This design was run with modified .lib files in place of the original ASAP7 PDK's. Gate delays, capacitances and power were changed (see the excerpt below), so these are not the results of the original ASAP7. The PDK's .lef, .gds and wire RC files are unchanged.

==> config.mk <==
export PLATFORM = asap7
export DESIGN_NAME = mem_stage
export DESIGN_NICKNAME = d
export VERILOG_FILES = /design/src/rtl/mem_stage_pkg.sv /design/src/rtl/mem_stage_align.sv /design/src/rtl/mem_stage.sv
export SDC_FILE = /design/constraint.sdc
export NUM_CORES = 1
export LEC_CHECK = 0
export ABC_AREA = 1
export CORE_MARGIN = 1
export CORE_UTILIZATION = 40
export CORNER = TC
export CTS_CLUSTER_DIAMETER = 40
export DETAILED_ROUTE_END_ITERATION = 8
export DONT_BUFFER_PORTS = 1
export PLACE_DENSITY_LB_ADDON = 0.12
export SYNTH_ARGS = -nofsm -noshare
export SYNTH_HDL_FRONTEND = slang
export SYNTH_HIERARCHICAL = 1
export SYNTH_MINIMUM_KEEP_SIZE = 0
export SYNTH_SLANG_ARGS = --single-unit
export TC_NLDM_LIB_FILES = /design/modified/asap7sc7p5t_AO_RVT_TT_nldm_211120.lib /design/modified/asap7sc7p5t_INVBUF_RVT_TT_nldm_220122.lib /design/modified/asap7sc7p5t_OA_RVT_TT_nldm_211120.lib /design/modified/asap7sc7p5t_SIMPLE_RVT_TT_nldm_211120.lib /design/modified/asap7sc7p5t_SEQ_RVT_TT_nldm_220123.lib
==> constraint.sdc <==
# times in ps, capacitances in fF
create_clock -name Clk_in -period 755 [get_ports Clk_in]
set_input_delay 75.5 -clock Clk_in [delete_from_list [all_inputs] [get_ports Clk_in]]
set_output_delay 75.5 -clock Clk_in [all_outputs]
set_load 2 [all_outputs]
==> src/rtl/mem_stage_pkg.sv <==
// Shared definitions for the MEM stage: access-size codes, FSM encodings,
// the MEM/WB bundle type and the alignment helper.
package mem_stage_pkg;

    localparam logic [1:0] SZ_WORD = 2'b00;
    localparam logic [1:0] SZ_HALF = 2'b01;
    localparam logic [1:0] SZ_BYTE = 2'b10;

    localparam logic [1:0] ST_IDLE = 2'b00;
    localparam logic [1:0] ST_REQ  = 2'b01;
    localparam logic [1:0] ST_DONE = 2'b10;

    typedef struct packed {
        logic        reg_write;
        logic        mem_to_reg;
        logic [31:0] read_data;
        logic [31:0] alu_result;
        logic [4:0]  write_reg;
    } memwb_t;

    // Size code 11 is handled exactly like a word.
    function automatic logic is_aligned(input logic [1:0] size,
                                        input logic [1:0] lane);
        logic ok;
        ok = 1'b1;
        unique case (1'b1)
            (size == SZ_BYTE): ok = 1'b1;
            (size == SZ_HALF): ok = ~lane[0];
            default:           ok = (lane == 2'b00);
        endcase
        return ok;
    endfunction

endpackage

==> src/rtl/mem_stage_align.sv <==
// Combinational byte-lane logic: store steering and byte enables, load
// extraction with sign extension, and misalignment detection.
// Ports: st_* store side (current EX/MEM), ld_* load side (held access).
module mem_stage_align
    import mem_stage_pkg::*;
(
    input  logic [1:0]  st_size,
    input  logic [1:0]  st_lane,
    input  logic [31:0] st_data,
    input  logic [1:0]  ld_size,
    input  logic [1:0]  ld_lane,
    input  logic [31:0] ld_rdata,
    output logic [31:0] st_wdata,
    output logic [3:0]  st_be,
    output logic [31:0] ld_ext,
    output logic        misaligned
);

    logic [7:0]  ld_byte;
    logic [15:0] ld_half;

    assign misaligned = ~is_aligned(st_size, st_lane);

    always_comb begin
        st_wdata = st_data;
        st_be    = 4'b1111;
        unique case (1'b1)
            (st_size == SZ_BYTE): begin
                st_wdata = {4{st_data[7:0]}};
                st_be    = 4'b0001 << st_lane;
            end
            (st_size == SZ_HALF): begin
                st_wdata = {2{st_data[15:0]}};
                st_be    = st_lane[1] ? 4'b1100 : 4'b0011;
            end
            default: begin
                st_wdata = st_data;
                st_be    = 4'b1111;
            end
        endcase
    end

    always_comb begin
        ld_byte = ld_rdata[7:0];
        unique case (ld_lane)
            2'b00:   ld_byte = ld_rdata[7:0];
            2'b01:   ld_byte = ld_rdata[15:8];
            2'b10:   ld_byte = ld_rdata[23:16];
            default: ld_byte = ld_rdata[31:24];
        endcase
    end

    assign ld_half = ld_lane[1] ? ld_rdata[31:16] : ld_rdata[15:0];

    always_comb begin
        ld_ext = ld_rdata;
        unique case (1'b1)
            (ld_size == SZ_BYTE): ld_ext = {{24{ld_byte[7]}}, ld_byte};
            (ld_size == SZ_HALF): ld_ext = {{16{ld_half[15]}}, ld_half};
            default:              ld_ext = ld_rdata;
        endcase
    end

endmodule

==> src/rtl/mem_stage.sv <==
// MEM stage: sized loads/stores over a req/ack bus, branch/JR redirect,
// pipeline stall while an access is outstanding, and the MEM/WB register.
// Ports: EX/MEM inputs (*_in), data bus (mem_*), stall/redirect, MEM/WB outs.
module mem_stage
    import mem_stage_pkg::*;
#(
    parameter int ADDR_W = 32,
    parameter int DATA_W = 32
) (
    input  logic              Clk_in,
    input  logic              Rst,
    input  logic              MemWrite_in,
    input  logic              MemRead_in,
    input  logic              Branch_in,
    input  logic              Zero_in,
    input  logic              JR_in,
    input  logic              MemtoReg_in,
    input  logic              RegWrite_in,
    input  logic [31:0]       ALUAddResult_in,
    input  logic [31:0]       ALUResult_in,
    input  logic [DATA_W-1:0] ReadData2_in,
    input  logic [4:0]        WriteReg_in,
    input  logic [1:0]        size_in,
    output logic              mem_req,
    output logic              mem_we,
    output logic [ADDR_W-1:0] mem_addr,
    output logic [DATA_W-1:0] mem_wdata,
    output logic [3:0]        mem_be,
    input  logic [DATA_W-1:0] mem_rdata,
    input  logic              mem_ack,
    output logic              stall_out,
    output logic              PCSrc_out,
    output logic [31:0]       BranchTarget_out,
    output logic              align_err_out,
    output logic              RegWrite_out_MEMWB,
    output logic              MemtoReg_out_MEMWB,
    output logic [31:0]       ReadData_out_MEMWB,
    output logic [31:0]       ALUResult_out_MEMWB,
    output logic [4:0]        WriteReg_out_MEMWB
);

    logic [1:0]  state;
    logic        access;
    logic        misaligned;
    logic        in_idle;
    logic        in_req;
    logic        in_done;
    logic        go;
    logic        mis_now;
    logic [31:0] st_wdata;
    logic [3:0]  st_be;
    logic [31:0] ld_ext;

    // Access captured when the request is launched.
    logic        h_read;
    logic        h_rw;
    logic        h_m2r;
    logic [31:0] h_alu;
    logic [4:0]  h_wr;
    logic [1:0]  h_size;
    logic [1:0]  h_lane;
    logic [31:0] cap_data;

    memwb_t      wb_next;
    memwb_t      wb_q;

    assign access  = MemRead_in | MemWrite_in;
    assign in_idle = (state == ST_IDLE);
    assign in_req  = (state == ST_REQ);
    assign in_done = (state == ST_DONE);
    assign go      = in_idle & access & ~misaligned;
    assign mis_now = in_idle & access & misaligned;

    assign stall_out = go | in_req;

    assign PCSrc_out = ((Branch_in & Zero_in) | JR_in) & ~stall_out;
    assign BranchTarget_out = JR_in ? ALUResult_in : ALUAddResult_in;

    mem_stage_align u_align (
        .st_size    (size_in),
        .st_lane    (ALUResult_in[1:0]),
        .st_data    (ReadData2_in),
        .ld_size    (h_size),
        .ld_lane    (h_lane),
        .ld_rdata   (mem_rdata),
        .st_wdata   (st_wdata),
        .st_be      (st_be),
        .ld_ext     (ld_ext),
        .misaligned (misaligned)
    );

    // Stall and misalignment both retire a bubble; DONE retires the access.
    always_comb begin
        wb_next = '0;
        unique case (1'b1)
            stall_out: wb_next = '0;
            mis_now:   wb_next = '0;
            in_done: begin
                wb_next.reg_write  = h_rw;
                wb_next.mem_to_reg = h_m2r;
                wb_next.read_data  = cap_data;
                wb_next.alu_result = h_alu;
                wb_next.write_reg  = h_wr;
            end
            default: begin
                wb_next.reg_write  = RegWrite_in;
                wb_next.mem_to_reg = MemtoReg_in;
                wb_next.read_data  = 32'd0;
                wb_next.alu_result = ALUResult_in;
                wb_next.write_reg  = WriteReg_in;
            end
        endcase
    end

    always_ff @(posedge Clk_in or posedge Rst) begin
        if (Rst) begin
            state         <= ST_IDLE;
            mem_req       <= 1'b0;
            mem_we        <= 1'b0;
            mem_addr      <= '0;
            mem_wdata     <= '0;
            mem_be        <= 4'b0000;
            h_read        <= 1'b0;
            h_rw          <= 1'b0;
            h_m2r         <= 1'b0;
            h_alu         <= 32'd0;
            h_wr          <= 5'd0;
            h_size        <= 2'b00;
            h_lane        <= 2'b00;
            cap_data      <= 32'd0;
            align_err_out <= 1'b0;
            wb_q          <= '0;
        end else begin
            align_err_out <= mis_now;
            wb_q          <= wb_next;
            unique case (state)
                ST_IDLE: begin
                    if (go) begin
                        state     <= ST_REQ;
                        mem_req   <= 1'b1;
                        mem_we    <= MemWrite_in;
                        mem_addr  <= {ALUResult_in[ADDR_W-1:2], 2'b00};
                        mem_wdata <= st_wdata;
                        mem_be    <= st_be;
                        h_read    <= MemRead_in;
                        h_rw      <= RegWrite_in;
                        h_m2r     <= MemtoReg_in;
                        h_alu     <= ALUResult_in;
                        h_wr      <= WriteReg_in;
                        h_size    <= size_in;
                        h_lane    <= ALUResult_in[1:0];
                    end
                end
                ST_REQ: begin
                    if (mem_ack) begin
                        state    <= ST_DONE;
                        mem_req  <= 1'b0;
                        cap_data <= h_read ? ld_ext : 32'd0;
                    end
                end
                ST_DONE: state <= ST_IDLE;
                default: state <= ST_IDLE;
            endcase
        end
    end

    assign RegWrite_out_MEMWB  = wb_q.reg_write;
    assign MemtoReg_out_MEMWB  = wb_q.mem_to_reg;
    assign ReadData_out_MEMWB  = wb_q.read_data;
    assign ALUResult_out_MEMWB = wb_q.alu_result;
    assign WriteReg_out_MEMWB  = wb_q.write_reg;

endmodule

==> asap7_excerpts/config.mk <==
# Some lines of asap7/config.mk
# The design's config.mk overrides what is set with ?=.
export DONT_USE_CELLS          = *x1p*_ASAP7* *xp*_ASAP7*
export DONT_USE_CELLS          += SDF* ICG*
export PLACE_DENSITY ?= 0.60
export MIN_ROUTING_LAYER       ?= M2
export MIN_CLK_ROUTING_LAYER   ?= M4
export MAX_ROUTING_LAYER       ?= M7
==> asap7_excerpts/tech.lef <==
# Some lines of asap7/lef/asap7_tech_1x_201209.lef
LAYER M2
  TYPE ROUTING ;
  DIRECTION HORIZONTAL ;
  WIDTH 0.018 ;
  PITCH 0.045 0.036 ;
END M2
LAYER M3
  TYPE ROUTING ;
  DIRECTION VERTICAL ;
  PITCH 0.036 ;
  WIDTH 0.018 ;
END M3
LAYER M4
  TYPE ROUTING ;
  DIRECTION HORIZONTAL ;
  PITCH 0.048 ;
  WIDTH 0.024 ;
END M4
LAYER M5
  TYPE ROUTING ;
  DIRECTION VERTICAL ;
  PITCH 0.048 ;
  WIDTH 0.024 ;
END M5
LAYER M6
  TYPE ROUTING ;
  DIRECTION HORIZONTAL ;
  PITCH 0.064 ;
  WIDTH 0.032 ;
END M6
LAYER M7
  TYPE ROUTING ;
  DIRECTION VERTICAL ;
  PITCH 0.064 ;
  WIDTH 0.032 ;
  TYPE ROUTING ;
  DIRECTION VERTICAL ;
END M7
# Some lines of asap7/lef/asap7sc7p5t_28_R_1x_220121a.lef
SITE asap7sc7p5t
  CLASS CORE ;
  SIZE 0.054 BY 0.270 ;
END asap7sc7p5t
==> asap7_excerpts/setRC.tcl <==
# Some lines of asap7/setRC.tcl
# Resistance in kohm and capacitance in fF, per um of wire. Final timing uses extracted values instead.
set_layer_rc -layer M2 -resistance 4.62311E-02 -capacitance 1.84542E-01
set_layer_rc -layer M3 -resistance 3.63251E-02 -capacitance 1.53955E-01
set_layer_rc -layer M4 -resistance 2.03083E-02 -capacitance 1.89434E-01
set_layer_rc -layer M5 -resistance 1.93005E-02 -capacitance 1.71593E-01
set_layer_rc -layer M6 -resistance 1.18619E-02 -capacitance 1.76146E-01
set_layer_rc -layer M7 -resistance 1.25311E-02 -capacitance 1.47030E-01
set_wire_rc -signal -resistance 3.23151E-02 -capacitance 1.73323E-01
set_wire_rc -clock -resistance 5.13971E-02 -capacitance 1.44549E-01
==> asap7_excerpts/modified/cells.lib <==
/* modified .lib: these are not the original PDK's values */
/* Excerpt of the modified library that the flow read. It holds, for a selection of cell families,
   the type with the most total area after synthesis. Some cells of the worst setup path after
   synthesis are included. Some of that path's arcs have their delay table, with only the index
   points near the path's slews and loads. Where several tables fit an arc's edges, the slowest sets
   its delay; tables that set no delay on this path are left out. Further tables are examples, with
   their first few index points only. Units and nominal conditions, the same in each file, are given
   once. Other cells, attributes and tables are omitted. */
/* /design/modified/asap7sc7p5t_AO_RVT_TT_nldm_211120.lib (modified) */
library (asap7sc7p5t_AO_RVT_TT_nldm_211120) {
  delay_model : table_lookup;
  capacitive_load_unit (1,ff);
  leakage_power_unit : "1pW";
  time_unit : "1ps";
  voltage_unit : "1V";
  nom_voltage : 0.7;
  lu_table_template (delay_template_7x7_x1) {
    variable_1 : input_net_transition;
    variable_2 : total_output_net_capacitance;
  }
  cell (AO21x1_ASAP7_75t_R) {
    area : 0.08748;
    leakage_power () {
      value : 179.573;
    }
    pin (Y) {
      direction : output;
      function : "(A1 * A2) + (B)";
      max_capacitance : 46.08;
    }
    pin (A1) {
      direction : input;
      capacitance : 0.45594;
      rise_capacitance : 0.45594;
      fall_capacitance : 0.448933;
    }
    pin (A2) {
      direction : input;
      capacitance : 0.467416;
      rise_capacitance : 0.467416;
      fall_capacitance : 0.46708;
    }
    pin (B) {
      direction : input;
      capacitance : 0.468004;
      rise_capacitance : 0.462898;
      fall_capacitance : 0.468004;
    }
  }
  cell (AO22x2_ASAP7_75t_R) {
    area : 0.1458;
    pin (Y) {
      direction : output;
      function : "(A1 * A2) + (B1 * B2)";
      max_capacitance : 92.16;
      timing () {
        related_pin : "B1";
        timing_sense : positive_unate;
        timing_type : combinational;
        when : "(!A1 * A2 * B2)";
        cell_rise (delay_template_7x7_x1) {
          index_1 ("20, 40");
          index_2 ("1.44, 2.88, 5.76");
          values ( \
            "42.5413, 49.0458, 60.2067", \
            "49.2675, 55.8971, 67.186" \
          );
        }
      }
    }
    pin (A1) {
      direction : input;
      capacitance : 0.418359;
      rise_capacitance : 0.418359;
      fall_capacitance : 0.417501;
    }
    pin (A2) {
      direction : input;
      capacitance : 0.458116;
      rise_capacitance : 0.452735;
      fall_capacitance : 0.458116;
    }
    pin (B1) {
      direction : input;
      capacitance : 0.447809;
      rise_capacitance : 0.447809;
      fall_capacitance : 0.44095;
    }
    pin (B2) {
      direction : input;
      capacitance : 0.479611;
      rise_capacitance : 0.479586;
      fall_capacitance : 0.479611;
    }
  }
}
/* /design/modified/asap7sc7p5t_INVBUF_RVT_TT_nldm_220122.lib (modified) */
library (asap7sc7p5t_INVBUF_RVT_TT_nldm_211120) {
  lu_table_template (delay_template_7x7_x1) {
    variable_1 : input_net_transition;
    variable_2 : total_output_net_capacitance;
  }
  power_lut_template (power_template_7x7_x1) {
    variable_1 : input_transition_time;
    variable_2 : total_output_net_capacitance;
  }
  cell (BUFx2_ASAP7_75t_R) {
    area : 0.0729;
    leakage_power () {
      value : 122.783;
    }
    pin (Y) {
      direction : output;
      function : "A";
      max_capacitance : 92.16;
      timing () {
        related_pin : "A";
        timing_sense : positive_unate;
        timing_type : combinational;
        cell_rise (delay_template_7x7_x1) {
          index_1 ("20, 40, 80");
          index_2 ("5.76, 11.52, 23.04");
          values ( \
            "54.5557, 74.459, 114.036", \
            "64.2226, 84.211, 123.687", \
            "77.1839, 97.2798, 136.849" \
          );
        }
      }
    }
    pin (A) {
      direction : input;
      capacitance : 0.507565;
      rise_capacitance : 0.507565;
      fall_capacitance : 0.507518;
    }
  }
  cell (INVx1_ASAP7_75t_R) {
    area : 0.04374;
    leakage_power () {
      value : 71.1107;
    }
    pin (Y) {
      direction : output;
      function : "!A";
      max_capacitance : 46.08;
      internal_power () {
        related_pin : "A";
        rise_power (power_template_7x7_x1) {
          index_1 ("5, 10, 20");
          index_2 ("0.72, 1.44, 2.88");
          values ( \
            "0.0680826, 0.0698639, 0.0710674", \
            "0.0650927, 0.0667733, 0.0672879", \
            "0.0640444, 0.0651067, 0.0672185" \
          );
        }
      }
    }
    pin (A) {
      direction : input;
      capacitance : 0.669522;
      rise_capacitance : 0.669522;
      fall_capacitance : 0.669219;
    }
  }
  cell (INVx2_ASAP7_75t_R) {
    area : 0.05832;
    pin (Y) {
      direction : output;
      function : "!A";
      max_capacitance : 92.16;
      timing () {
        related_pin : "A";
        timing_sense : negative_unate;
        timing_type : combinational;
        cell_fall (delay_template_7x7_x1) {
          index_1 ("10, 20, 40");
          index_2 ("5.76, 11.52, 23.04");
          values ( \
            "17.8463, 29.3772, 52.2919", \
            "22.2712, 33.7378, 56.7549", \
            "29.8047, 42.7586, 65.6727" \
          );
        }
      }
    }
    pin (A) {
      direction : input;
      capacitance : 1.28823;
      rise_capacitance : 1.28823;
      fall_capacitance : 1.28694;
    }
  }
}
/* /design/modified/asap7sc7p5t_OA_RVT_TT_nldm_211120.lib (modified) */
library (asap7sc7p5t_OA_RVT_TT_nldm_211120) {
  lu_table_template (delay_template_7x7_x1) {
    variable_1 : input_net_transition;
    variable_2 : total_output_net_capacitance;
  }
  cell (OAI21x1_ASAP7_75t_R) {
    area : 0.11664;
    leakage_power () {
      value : 170.904;
    }
    pin (Y) {
      direction : output;
      function : "(!A1 * !A2) + (!B)";
      max_capacitance : 46.08;
      timing () {
        related_pin : "A1";
        timing_sense : negative_unate;
        timing_type : combinational;
        cell_rise (delay_template_7x7_x1) {
          index_1 ("5, 10");
          index_2 ("0.72, 1.44");
          values ( \
            "14.8775, 18.9812", \
            "17.062, 21.2069" \
          );
        }
      }
    }
    pin (A1) {
      direction : input;
      capacitance : 1.21252;
      rise_capacitance : 1.21252;
      fall_capacitance : 1.19578;
    }
    pin (A2) {
      direction : input;
      capacitance : 1.03822;
      rise_capacitance : 1.03822;
      fall_capacitance : 1.03814;
    }
    pin (B) {
      direction : input;
      capacitance : 1.36325;
      rise_capacitance : 1.36092;
      fall_capacitance : 1.36325;
    }
  }
}
/* /design/modified/asap7sc7p5t_SIMPLE_RVT_TT_nldm_211120.lib (modified) */
library (asap7sc7p5t_SIMPLE_RVT_TT_nldm_211120) {
  lu_table_template (delay_template_7x7_x1) {
    variable_1 : input_net_transition;
    variable_2 : total_output_net_capacitance;
  }
  power_lut_template (power_template_7x7_x1) {
    variable_1 : input_transition_time;
    variable_2 : total_output_net_capacitance;
  }
  cell (AND2x2_ASAP7_75t_R) {
    area : 0.08748;
    leakage_power () {
      value : 158.773;
    }
    pin (Y) {
      direction : output;
      function : "(A * B)";
      max_capacitance : 92.16;
      timing () {
        related_pin : "A";
        timing_sense : positive_unate;
        timing_type : combinational;
        cell_rise (delay_template_7x7_x1) {
          index_1 ("5, 10");
          index_2 ("1.44, 2.88");
          values ( \
            "32.9643, 39.0429", \
            "35.0191, 41.0794" \
          );
        }
      }
    }
    pin (A) {
      direction : input;
      capacitance : 0.434993;
      rise_capacitance : 0.434993;
      fall_capacitance : 0.423093;
    }
    pin (B) {
      direction : input;
      capacitance : 0.47369;
      rise_capacitance : 0.473422;
      fall_capacitance : 0.47369;
    }
  }
  cell (NAND2x1_ASAP7_75t_R) {
    area : 0.08748;
    leakage_power () {
      value : 151.451;
    }
    pin (Y) {
      direction : output;
      function : "(!A) + (!B)";
      max_capacitance : 46.08;
      timing () {
        related_pin : "B";
        timing_sense : negative_unate;
        timing_type : combinational;
        cell_rise (delay_template_7x7_x1) {
          index_1 ("5, 10");
          index_2 ("2.88, 5.76, 11.52");
          values ( \
            "22.7208, 37.7608, 67.5932", \
            "24.9454, 40.0758, 69.9431" \
          );
        }
      }
      internal_power () {
        related_pin : "B";
        rise_power (power_template_7x7_x1) {
          index_1 ("5, 10");
          index_2 ("0.72, 1.44, 2.88");
          values ( \
            "0.106642, 0.110884, 0.11432", \
            "0.102447, 0.105771, 0.109615" \
          );
        }
      }
    }
    pin (A) {
      direction : input;
      capacitance : 0.871361;
      rise_capacitance : 0.871361;
      fall_capacitance : 0.839494;
    }
    pin (B) {
      direction : input;
      capacitance : 0.871491;
      rise_capacitance : 0.870182;
      fall_capacitance : 0.871491;
    }
  }
  cell (NOR2x1_ASAP7_75t_R) {
    area : 0.08748;
    leakage_power () {
      value : 108.323;
    }
    pin (Y) {
      direction : output;
      function : "(!A * !B)";
      max_capacitance : 46.08;
      timing () {
        related_pin : "A";
        timing_sense : negative_unate;
        timing_type : combinational;
        cell_rise (delay_template_7x7_x1) {
          index_1 ("5, 10, 20");
          index_2 ("0.72, 1.44, 2.88");
          values ( \
            "15.4786, 20.1577, 29.3757", \
            "17.9862, 22.7023, 31.9682", \
            "21.9677, 27.2155, 36.5311" \
          );
        }
      }
    }
    pin (A) {
      direction : input;
      capacitance : 1.05143;
      rise_capacitance : 1.01193;
      fall_capacitance : 1.05143;
    }
    pin (B) {
      direction : input;
      capacitance : 1.06804;
      rise_capacitance : 1.06804;
      fall_capacitance : 1.06545;
    }
  }
  cell (OR3x1_ASAP7_75t_R) {
    area : 0.08748;
    leakage_power () {
      value : 134.35;
    }
    pin (Y) {
      direction : output;
      function : "(A) + (B) + (C)";
      max_capacitance : 46.08;
      timing () {
        related_pin : "A";
        timing_sense : positive_unate;
        timing_type : combinational;
        cell_rise (delay_template_7x7_x1) {
          index_1 ("5, 10, 20");
          index_2 ("0.72, 1.44, 2.88");
          values ( \
            "19.1588, 23.5656, 31.9402", \
            "21.5718, 25.9703, 34.3581", \
            "25.7118, 30.1209, 38.518" \
          );
        }
      }
    }
    pin (A) {
      direction : input;
      capacitance : 0.538273;
      rise_capacitance : 0.538273;
      fall_capacitance : 0.536365;
    }
    pin (B) {
      direction : input;
      capacitance : 0.503286;
      rise_capacitance : 0.492986;
      fall_capacitance : 0.503286;
    }
    pin (C) {
      direction : input;
      capacitance : 0.503547;
      rise_capacitance : 0.492285;
      fall_capacitance : 0.503547;
    }
  }
  cell (TIEHIx1_ASAP7_75t_R) {
    area : 0.04374;
    leakage_power () {
      value : 1.25387;
    }
    pin (H) {
      direction : output;
      function : "1";
    }
  }
  cell (XNOR2x2_ASAP7_75t_R) {
    area : 0.16038;
    leakage_power () {
      value : 250.729;
    }
    pin (Y) {
      direction : output;
      function : "(A * B) + (!A * !B)";
      max_capacitance : 92.16;
      timing () {
        related_pin : "A";
        timing_sense : positive_unate;
        timing_type : combinational;
        when : "B";
        cell_rise (delay_template_7x7_x1) {
          index_1 ("5, 10");
          index_2 ("1.44, 2.88, 5.76");
          values ( \
            "23.2379, 27.1596, 33.8944", \
            "24.4631, 28.3843, 35.1205" \
          );
        }
      }
    }
    pin (A) {
      direction : input;
      capacitance : 0.758671;
      rise_capacitance : 0.755347;
      fall_capacitance : 0.758671;
    }
    pin (B) {
      direction : input;
      capacitance : 0.733471;
      rise_capacitance : 0.733471;
      fall_capacitance : 0.651901;
    }
  }
}
/* /design/modified/asap7sc7p5t_SEQ_RVT_TT_nldm_220123.lib (modified) */
library (asap7sc7p5t_SEQ_RVT_TT_nldm_220123) {
  lu_table_template (delay_template_7x7) {
    variable_1 : input_net_transition;
    variable_2 : total_output_net_capacitance;
  }
  power_lut_template (passive_power_template_7x1) {
    variable_1 : input_transition_time;
  }
  cell (DFFASRHQNx1_ASAP7_75t_R) {
    area : 0.37908;
    leakage_power () {
      value : 536.712;
    }
    pin (QN) {
      direction : output;
      function : "IQN";
      max_capacitance : 46.08;
      timing () {
        related_pin : "CLK";
        timing_sense : non_unate;
        timing_type : rising_edge;
        cell_rise (delay_template_7x7) {
          index_1 ("5, 10");
          index_2 ("0.72, 1.44");
          values ( \
            "58.9789, 64.9435", \
            "60.9623, 66.9249" \
          );
        }
      }
    }
    pin (CLK) {
      direction : input;
      capacitance : 0.449012;
      rise_capacitance : 0.449012;
      fall_capacitance : 0.447263;
      internal_power () {
        when : "(!D * !RESETN * !SETN * !QN)";
        rise_power (passive_power_template_7x1) {
          index_1 ("5, 10");
          values ( \
            "0.202931, 0.200722" \
          );
        }
      }
    }
    pin (D) {
      direction : input;
      capacitance : 0.544829;
      rise_capacitance : 0.544829;
      fall_capacitance : 0.541992;
    }
    pin (RESETN) {
      direction : input;
      capacitance : 0.717596;
      rise_capacitance : 0.717596;
      fall_capacitance : 0.715204;
    }
    pin (SETN) {
      direction : input;
      capacitance : 1.04707;
      rise_capacitance : 1.04492;
      fall_capacitance : 1.04707;
    }
    ff (IQN,IQNN) {
      clear : "!SETN";
      clocked_on : "CLK";
      next_state : "!D";
      preset : "!RESETN";
    }
  }
}
# results with the modified .lib
# Word level (Yosys, flattened, before mapping)
# Cells that the tools add are included.
# word_totals
register_bits	218
latch_bits	0
mem_bits_rw	0
romBits	0
inputBits	145
out_inout_bits	176
elab_cells	67
n_memories	0
# op_classes
n_addsub	0
multipliers	0
div	0
magnitude_cmp	0
n_eq_ne	10
n_shift	1
muxes	16
bitwise	11
reduce_logical	9
# ops
op	n
one-hot mux 71 bit (2 select lines)	1
one-hot mux 32 bit (2 select lines)	2
two-way mux 32 bit	2
one-hot mux 8 bit (3 select lines)	1
two-way mux 16 bit	1
== test 2 x 1 -> 1 bit (second input constant)	4
== test 2 bit (second input constant)	4
one-hot mux 4 bit (2 select lines)	1
zero test 2 bit	3
AND reduction 2 bit	3
AND 1 bit	5
two-way mux 2 bit	2
two-way mux 4 bit	1
one-hot mux 1 bit (2 select lines)	2
one-hot mux 2 bit (2 select lines)	1
left shift 1 x 2 -> 4 bit (first input constant)	1
NOT 1 bit	3
bitwise OR 1 bit	3
AND reduction 3 bit	1
two-way mux 1 bit	2
inequality test 2 x 1 -> 1 bit (second input constant)	1
inequality test 2 bit (second input constant)	1
nonzero test 2 bit	1
OR reduction 2 bit	1

# Longest topological paths before layout
# logic_depth
word_depth	6
mapped_depth	12
ltp_nobuf	9

# Hierarchy
# Netlist, hierarchy kept.
# modules_own_cells
mod	n_inst	cells_each	area_per_inst_um2	seq_area_each_um2
mem_stage	1	1068	145.873	70.509
mem_stage_align	1	262	27.017	0.000

# Worst setup path after synthesis
# Ideal clock, no wire load.
# synth_path
path_type	input port to output port
start	input port size_in[1]
end	output port PCSrc_out
t_arrival_ps	484.4
t_required_ps	679.5
setup_slack_ps	195.1
stages	11
n_path_buf	2
path_cell_list	INVx1 NAND2x1 NAND2x2 INVx1 BUFx4f AO22x2 INVx2 NAND3x1 BUFx2 NAND3x1 INVx1
# synth_between
elab_chain_cells	6
elab_cells_between_ends	7
cone_classes	eq/ne (2); mux (1); bitwise (4)
# synth_lines
element	line_no	text
start: declaration	mem_stage.sv:23	input logic [1:0] size_in,
== test 2 x 1 -> 1 bit / == test 2 bit (equally long branches)	mem_stage_pkg.sv:28, mem_stage_pkg.sv:27	
one-hot mux 1 bit (2 select lines) *	mem_stage_pkg.sv:26	unique case (1'b1)
AND 1 bit *	mem_stage.sv:71	assign go = in_idle & access & ~misaligned;
bitwise OR 1 bit *	mem_stage.sv:74	assign stall_out = go | in_req;
NOT 1 bit *	mem_stage.sv:76	assign PCSrc_out = ((Branch_in & Zero_in) | JR_in) & ~stall_out;
AND 1 bit *	mem_stage.sv:76	
end: declaration	mem_stage.sv:32	output logic PCSrc_out,
# Mark *: on every way between the ends. The rest lies on a longest branch, timed or not.

# Worst setup path in the final report
# layout_path
start	input port size_in[1]
end	output port stall_out
# layout_between
elab_chain_cells	4
elab_cells_between_ends	5
cone_classes	eq/ne (2); mux (1); bitwise (2)
# layout_lines
element	line_no	text
== test 2 x 1 -> 1 bit / == test 2 bit (equally long branches)	mem_stage_pkg.sv:28, mem_stage_pkg.sv:27	
one-hot mux 1 bit (2 select lines) *	mem_stage_pkg.sv:26	
AND 1 bit *	mem_stage.sv:71	
bitwise OR 1 bit *	mem_stage.sv:74	
end: declaration	mem_stage.sv:31	output logic stall_out,
# Marked as above.

# Use of the excerpt's cells after synthesis
# synth_cells_by_type
lib_cell	n	area_um2
DFFASRHQNx1	186	70.509
NAND2x1	319	27.906
INVx1	289	12.641
OAI21x1	92	10.731
OR3x1	82	7.173
BUFx2	71	5.176
AO21x1	48	4.199
AND2x2	32	2.799
NOR2x1	8	0.700
INVx2	6	0.350
XNOR2x2	2	0.321
AO22x2	1	0.146
TIEHIx1	1	0.044
types not in the excerpt (16)	193	30.195
total	1330	172.890

# Cell delays on the worst setup path before layout
# Ideal clock, no wire load.
# synth_path_start
path_type	input port to output port
port_arrival_ps	75.5
# synth_arcs
lib_cell	arc	edge_in_out	in_slew_ps	load_cap_fF	cell_delay_ps	out_arrival_ps
INVx1	A to Y	rise to fall	0.0	0.87	5.9	81.4
NAND2x1	B to Y	fall to rise	8.5	5.53	38.2	119.6
NAND2x2	B to Y	rise to fall	72.2	5.77	37.8	157.3
INVx1	A to Y	fall to rise	46.0	2.34	33.0	190.3
BUFx4f	A to Y	rise to rise	38.8	7.87	55.1	245.5
AO22x2	B1 to Y	rise to rise	37.9	2.16	51.9	297.3
INVx2	A to Y	rise to fall	27.8	6.29	26.3	323.6
NAND3x1	C to Y	fall to rise	32.1	1.65	36.7	360.4
BUFx2	A to Y	rise to rise	40.6	9.95	79.0	439.3
NAND3x1	A to Y	rise to fall	81.8	0.67	20.3	459.6
INVx1	A to Y	fall to rise	28.5	2.00	24.8	484.4
# synth_path_end
t_arrival_ps	484.4
t_required_ps	679.5
setup_slack_ps	195.1

# results with the modified .lib
==> results by group <==
Timing
  • RSZ-0062 raised after global routing: no
  • Fmax: approximately 1.5 GHz
  • Clk_skew: 9.735 ps
  • Slew HR: 8.434%
  • Pins Over Slew Limit: 0
  • Tcrit/Tclk final: about nine tenths
  • Final hold violation count: 0
  • Crit path time final: ~690 ps
  • TNS Setup: 0 ps
  • Setup-failing EPs final: 0
  • Setup WS post-layout: about 66 ps
  • Slew @ Worst Pin: around 300 ps

Place
  • Port bufs: 0
  • Routability cong.: between 0.5 and 0.6
  • Pre-CTS WS: between 100 and 150 ps
  • Final HPWL from detailed placement: 2951 um

Outcome
  • Status: finished, final reports clean

Global route
  • Number of global-route vias before repair: between 10,000 and 15,000
  • Total GRT Usage: between 10% and 20%
  • Largest net degree at the start of global routing: 71
  • GRT Residual Overflow: 0
  • First-pass GRT wire length: 6377 um

Setup path
  • Worst R2R Start: h_alu[1]
  • CP Capture Type: primary output
  • Setup crit start kind: input port
  • CP Class: in2out
  • Critical path data required time: 680 ps
  • Crit path launch: size_in[1]
  • Reg-to-reg slack, setup: around 140 ps
  • R2r endpoint: cap_data[8]
  • Worst R2R Path Depth: 10
  • Maximum net fanout on the critical path: 25
  • Crit path DAT: 614 ps

CTS
  • CTS clk-pin slew, worst paths: approximately 32 ps
  • Max H-tree Level: 4
  • Clock Tree Buf Depth: 2
  • CTS buffer count: 17
  • CTS tree: built
  • Worst skew pair latency: approximately 170 ps
  • CTS Root Buffer Type: BUFx4
  • CTS sink count: 186

Detailed routing
  • DRT iter0 DRCs: ~150
  • Via count: between 10,000 and 15,000
  • DR WL/cell: around 2.1 um
  • Vias per cell: between 6 and 7
  • DRC violations left: 0
  • Final WL: roughly 4300 um
  • Drt pass-1 iters: 4
  • Post-route ant nets: 0

Synthesis
  • Ys Warns: 33
  • Register bit count reported by yosys: approximately 190
  • Area contributors post-synth: DFFASRHQNx1 41%, NAND2x1 16%, NAND3x1 10%
  • Seq/Total Area, Yosys: 40.78%
  • Synth Cell Area: between 150 and 200 um2
  • Count of cell types in the netlist: 29
  • Synth area leader: DFFASRHQNx1
  • Share of the synthesized area in the top cell type: 40.78%
  • Avg Cell Area, Syn: between 0.1 and 0.15 um2
  • Synth Instances: 1,330

Die
  • Die height: 22.79 um
  • Die footprint: about 520 um2
  • FP Rows: 76
  • Starting Density: between 40% and 50%
  • Boundary Pins: between 300 and 400
  • CORE AREA: approximately 430 um2
  • Die W: 22.79 um

Finish
  • # nets final: 1,990
  • # diodes: 0
  • Share of layout cells above drive strength 1: 27.96%
  • Synth-to-layout area growth: 21.66%

Pwr
  • Pwr dens: approximately 5400 mW/mm2
  • Leakage power: approximately 190 nW
  • Peak VDD IR: 1.843 mV

Run
  • Max-cap viol count: 0

Min path
  • WHS Path Cells: 6
  • Tightest Hold Check Type: in2reg
  • Hold worst-path end: mem_wdata[11]
  • HP Start: MemWrite_in
## stage by stage
step	utilization [%]	area, um2	hold WS, ps	total power, mW	cells
global placement	41.28	175.7	72.40	0.8387	1574
finish	49.43	210.3	16.19	1.135	2008
floorplan	-	181.0	68.98	0.8248	1516
CTS	48.02	204.3	-59.05	1.117	1926
global route	49.43	210.3	0.1653	1.193	2008
detailed placement	41.28	175.7	72.95	0.8408	1574
## repair_timing
item                       CTS  global route
hold buffers               322            80
setup buffers                0             2
hold endpoints to repair   216            47
setup endpoints to repair    0             2
## worst max-delay path, stage by stage
cell and delay, ps:
BUFx2 59, NAND2x2 66, NAND2x2 38, INVx1 26
AO22x2 55, INVx4 45, NAND3x1 90, BUFx3 105
NAND2x1 41
## cell families after synthesis
| family | after synthesis | share of synthesized area [%] |
|---|---|---|
| XOR/XNOR | 4 | 0.3711 |
| flip-flops | 186 | 40.78 |
| AND/OR/NAND/NOR | 562 | 33.78 |
| buffers and inverters | 410 | 14.59 |
| AO/OA/AOI/OAI | 166 | 10.42 |
| other | 2 | 0.05060 |
## worst max-delay path by stage
stage / end / slack (ps) / depth (start not counted)
global route: stall_out / 33 / 9
CTS: stall_out / 2 / 5
finish: stall_out / 66 / 9
floorplan: ALUResult_out_MEMWB[0] / 75 / 1
detailed placement: h_alu[20] / 110 / 11
global placement: h_alu[19] / 126 / 11
## final cells by class
| cell class | instances | area (um2) |
|---|---|---|
| Fill cell | 2336 | 215.2 |
| Multi-Input combinational cell | 732 | 77.07 |
| Sequential cell | 186 | 70.51 |
| Timing Repair Buffer | 424 | 31.86 |
| Inverter | 296 | 13.15 |
| Tie cell | 188 | 8.223 |
| Tap cell | 152 | 4.432 |
| Clock buffer | 22 | 4.228 |
| Clock inverter | 8 | 0.8748 |
## layer usage
layer / up-vias / routed length (um) / global-route usage, %
M1: 4794 / - / -
M2: 6795 / 1656 / 22.46
M3: 747 / 1990 / 18.61
M4: 159 / 512 / 5.239
M5: 0 / 156 / 3.229
M6: 0 / 0 / 0
M7: - / 0 / 0
## layout by cell type, fill, tap and decap left out, drive strengths merged, types with 32 or more instances in the layout
cell       count
NAND2        324
OAI21         92
AND2          32
TIEHI        186
OR3           82
AO21          48
BUF          446
NAND3        114
INV          303
DFFASRHQN    186
## sequential cells by signal, summed over array words and instances, names as in the netlist, 4 cells and up
| signal | cells |
|---|---|
| ALUResult_out_MEMWB | 32 |
| mem_be | 4 |
| ReadData_out_MEMWB | 32 |
| h_wr | 5 |
| h_alu | 32 |
| mem_wdata | 32 |
| cap_data | 32 |
| WriteReg_out_MEMWB | 5 |
## cells in the mapped netlist
| cell | n |
|---|---|
| AND2x2 | 32 |
| AO21x1 | 48 |
| AO22x2 | 1 |
| AOI21x1 | 12 |
| AOI22x1 | 5 |
| BUFx12f | 11 |
| BUFx2 | 71 |
| BUFx3 | 1 |
| BUFx4 | 1 |
| BUFx4f | 11 |
| BUFx5 | 5 |
| BUFx6f | 14 |
| DFFASRHQNx1 | 186 |
| INVx1 | 289 |
| INVx2 | 6 |
| INVx3 | 1 |
| NAND2x1 | 319 |
| NAND2x2 | 5 |
| NAND3x1 | 110 |
| NAND3x2 | 4 |
| NOR2x1 | 8 |
| NOR2x2 | 2 |
| OA21x2 | 8 |
| OAI21x1 | 92 |
| OR3x1 | 82 |
| TIEHIx1 | 1 |
| TIELOx1 | 1 |
| XNOR2x2 | 2 |
| XOR2x2 | 2 |
## power by group
part / leakage, nW / switching [mW] / internal (mW) / total (mW)
sequential: 55.1 / 0.0450 / 0.288 / 0.333
clock: 6.65 / 0.109 / 0.109 / 0.218
combinational: 127 / 0.409 / 0.175 / 0.584
(Power assumes the default switching activity.)
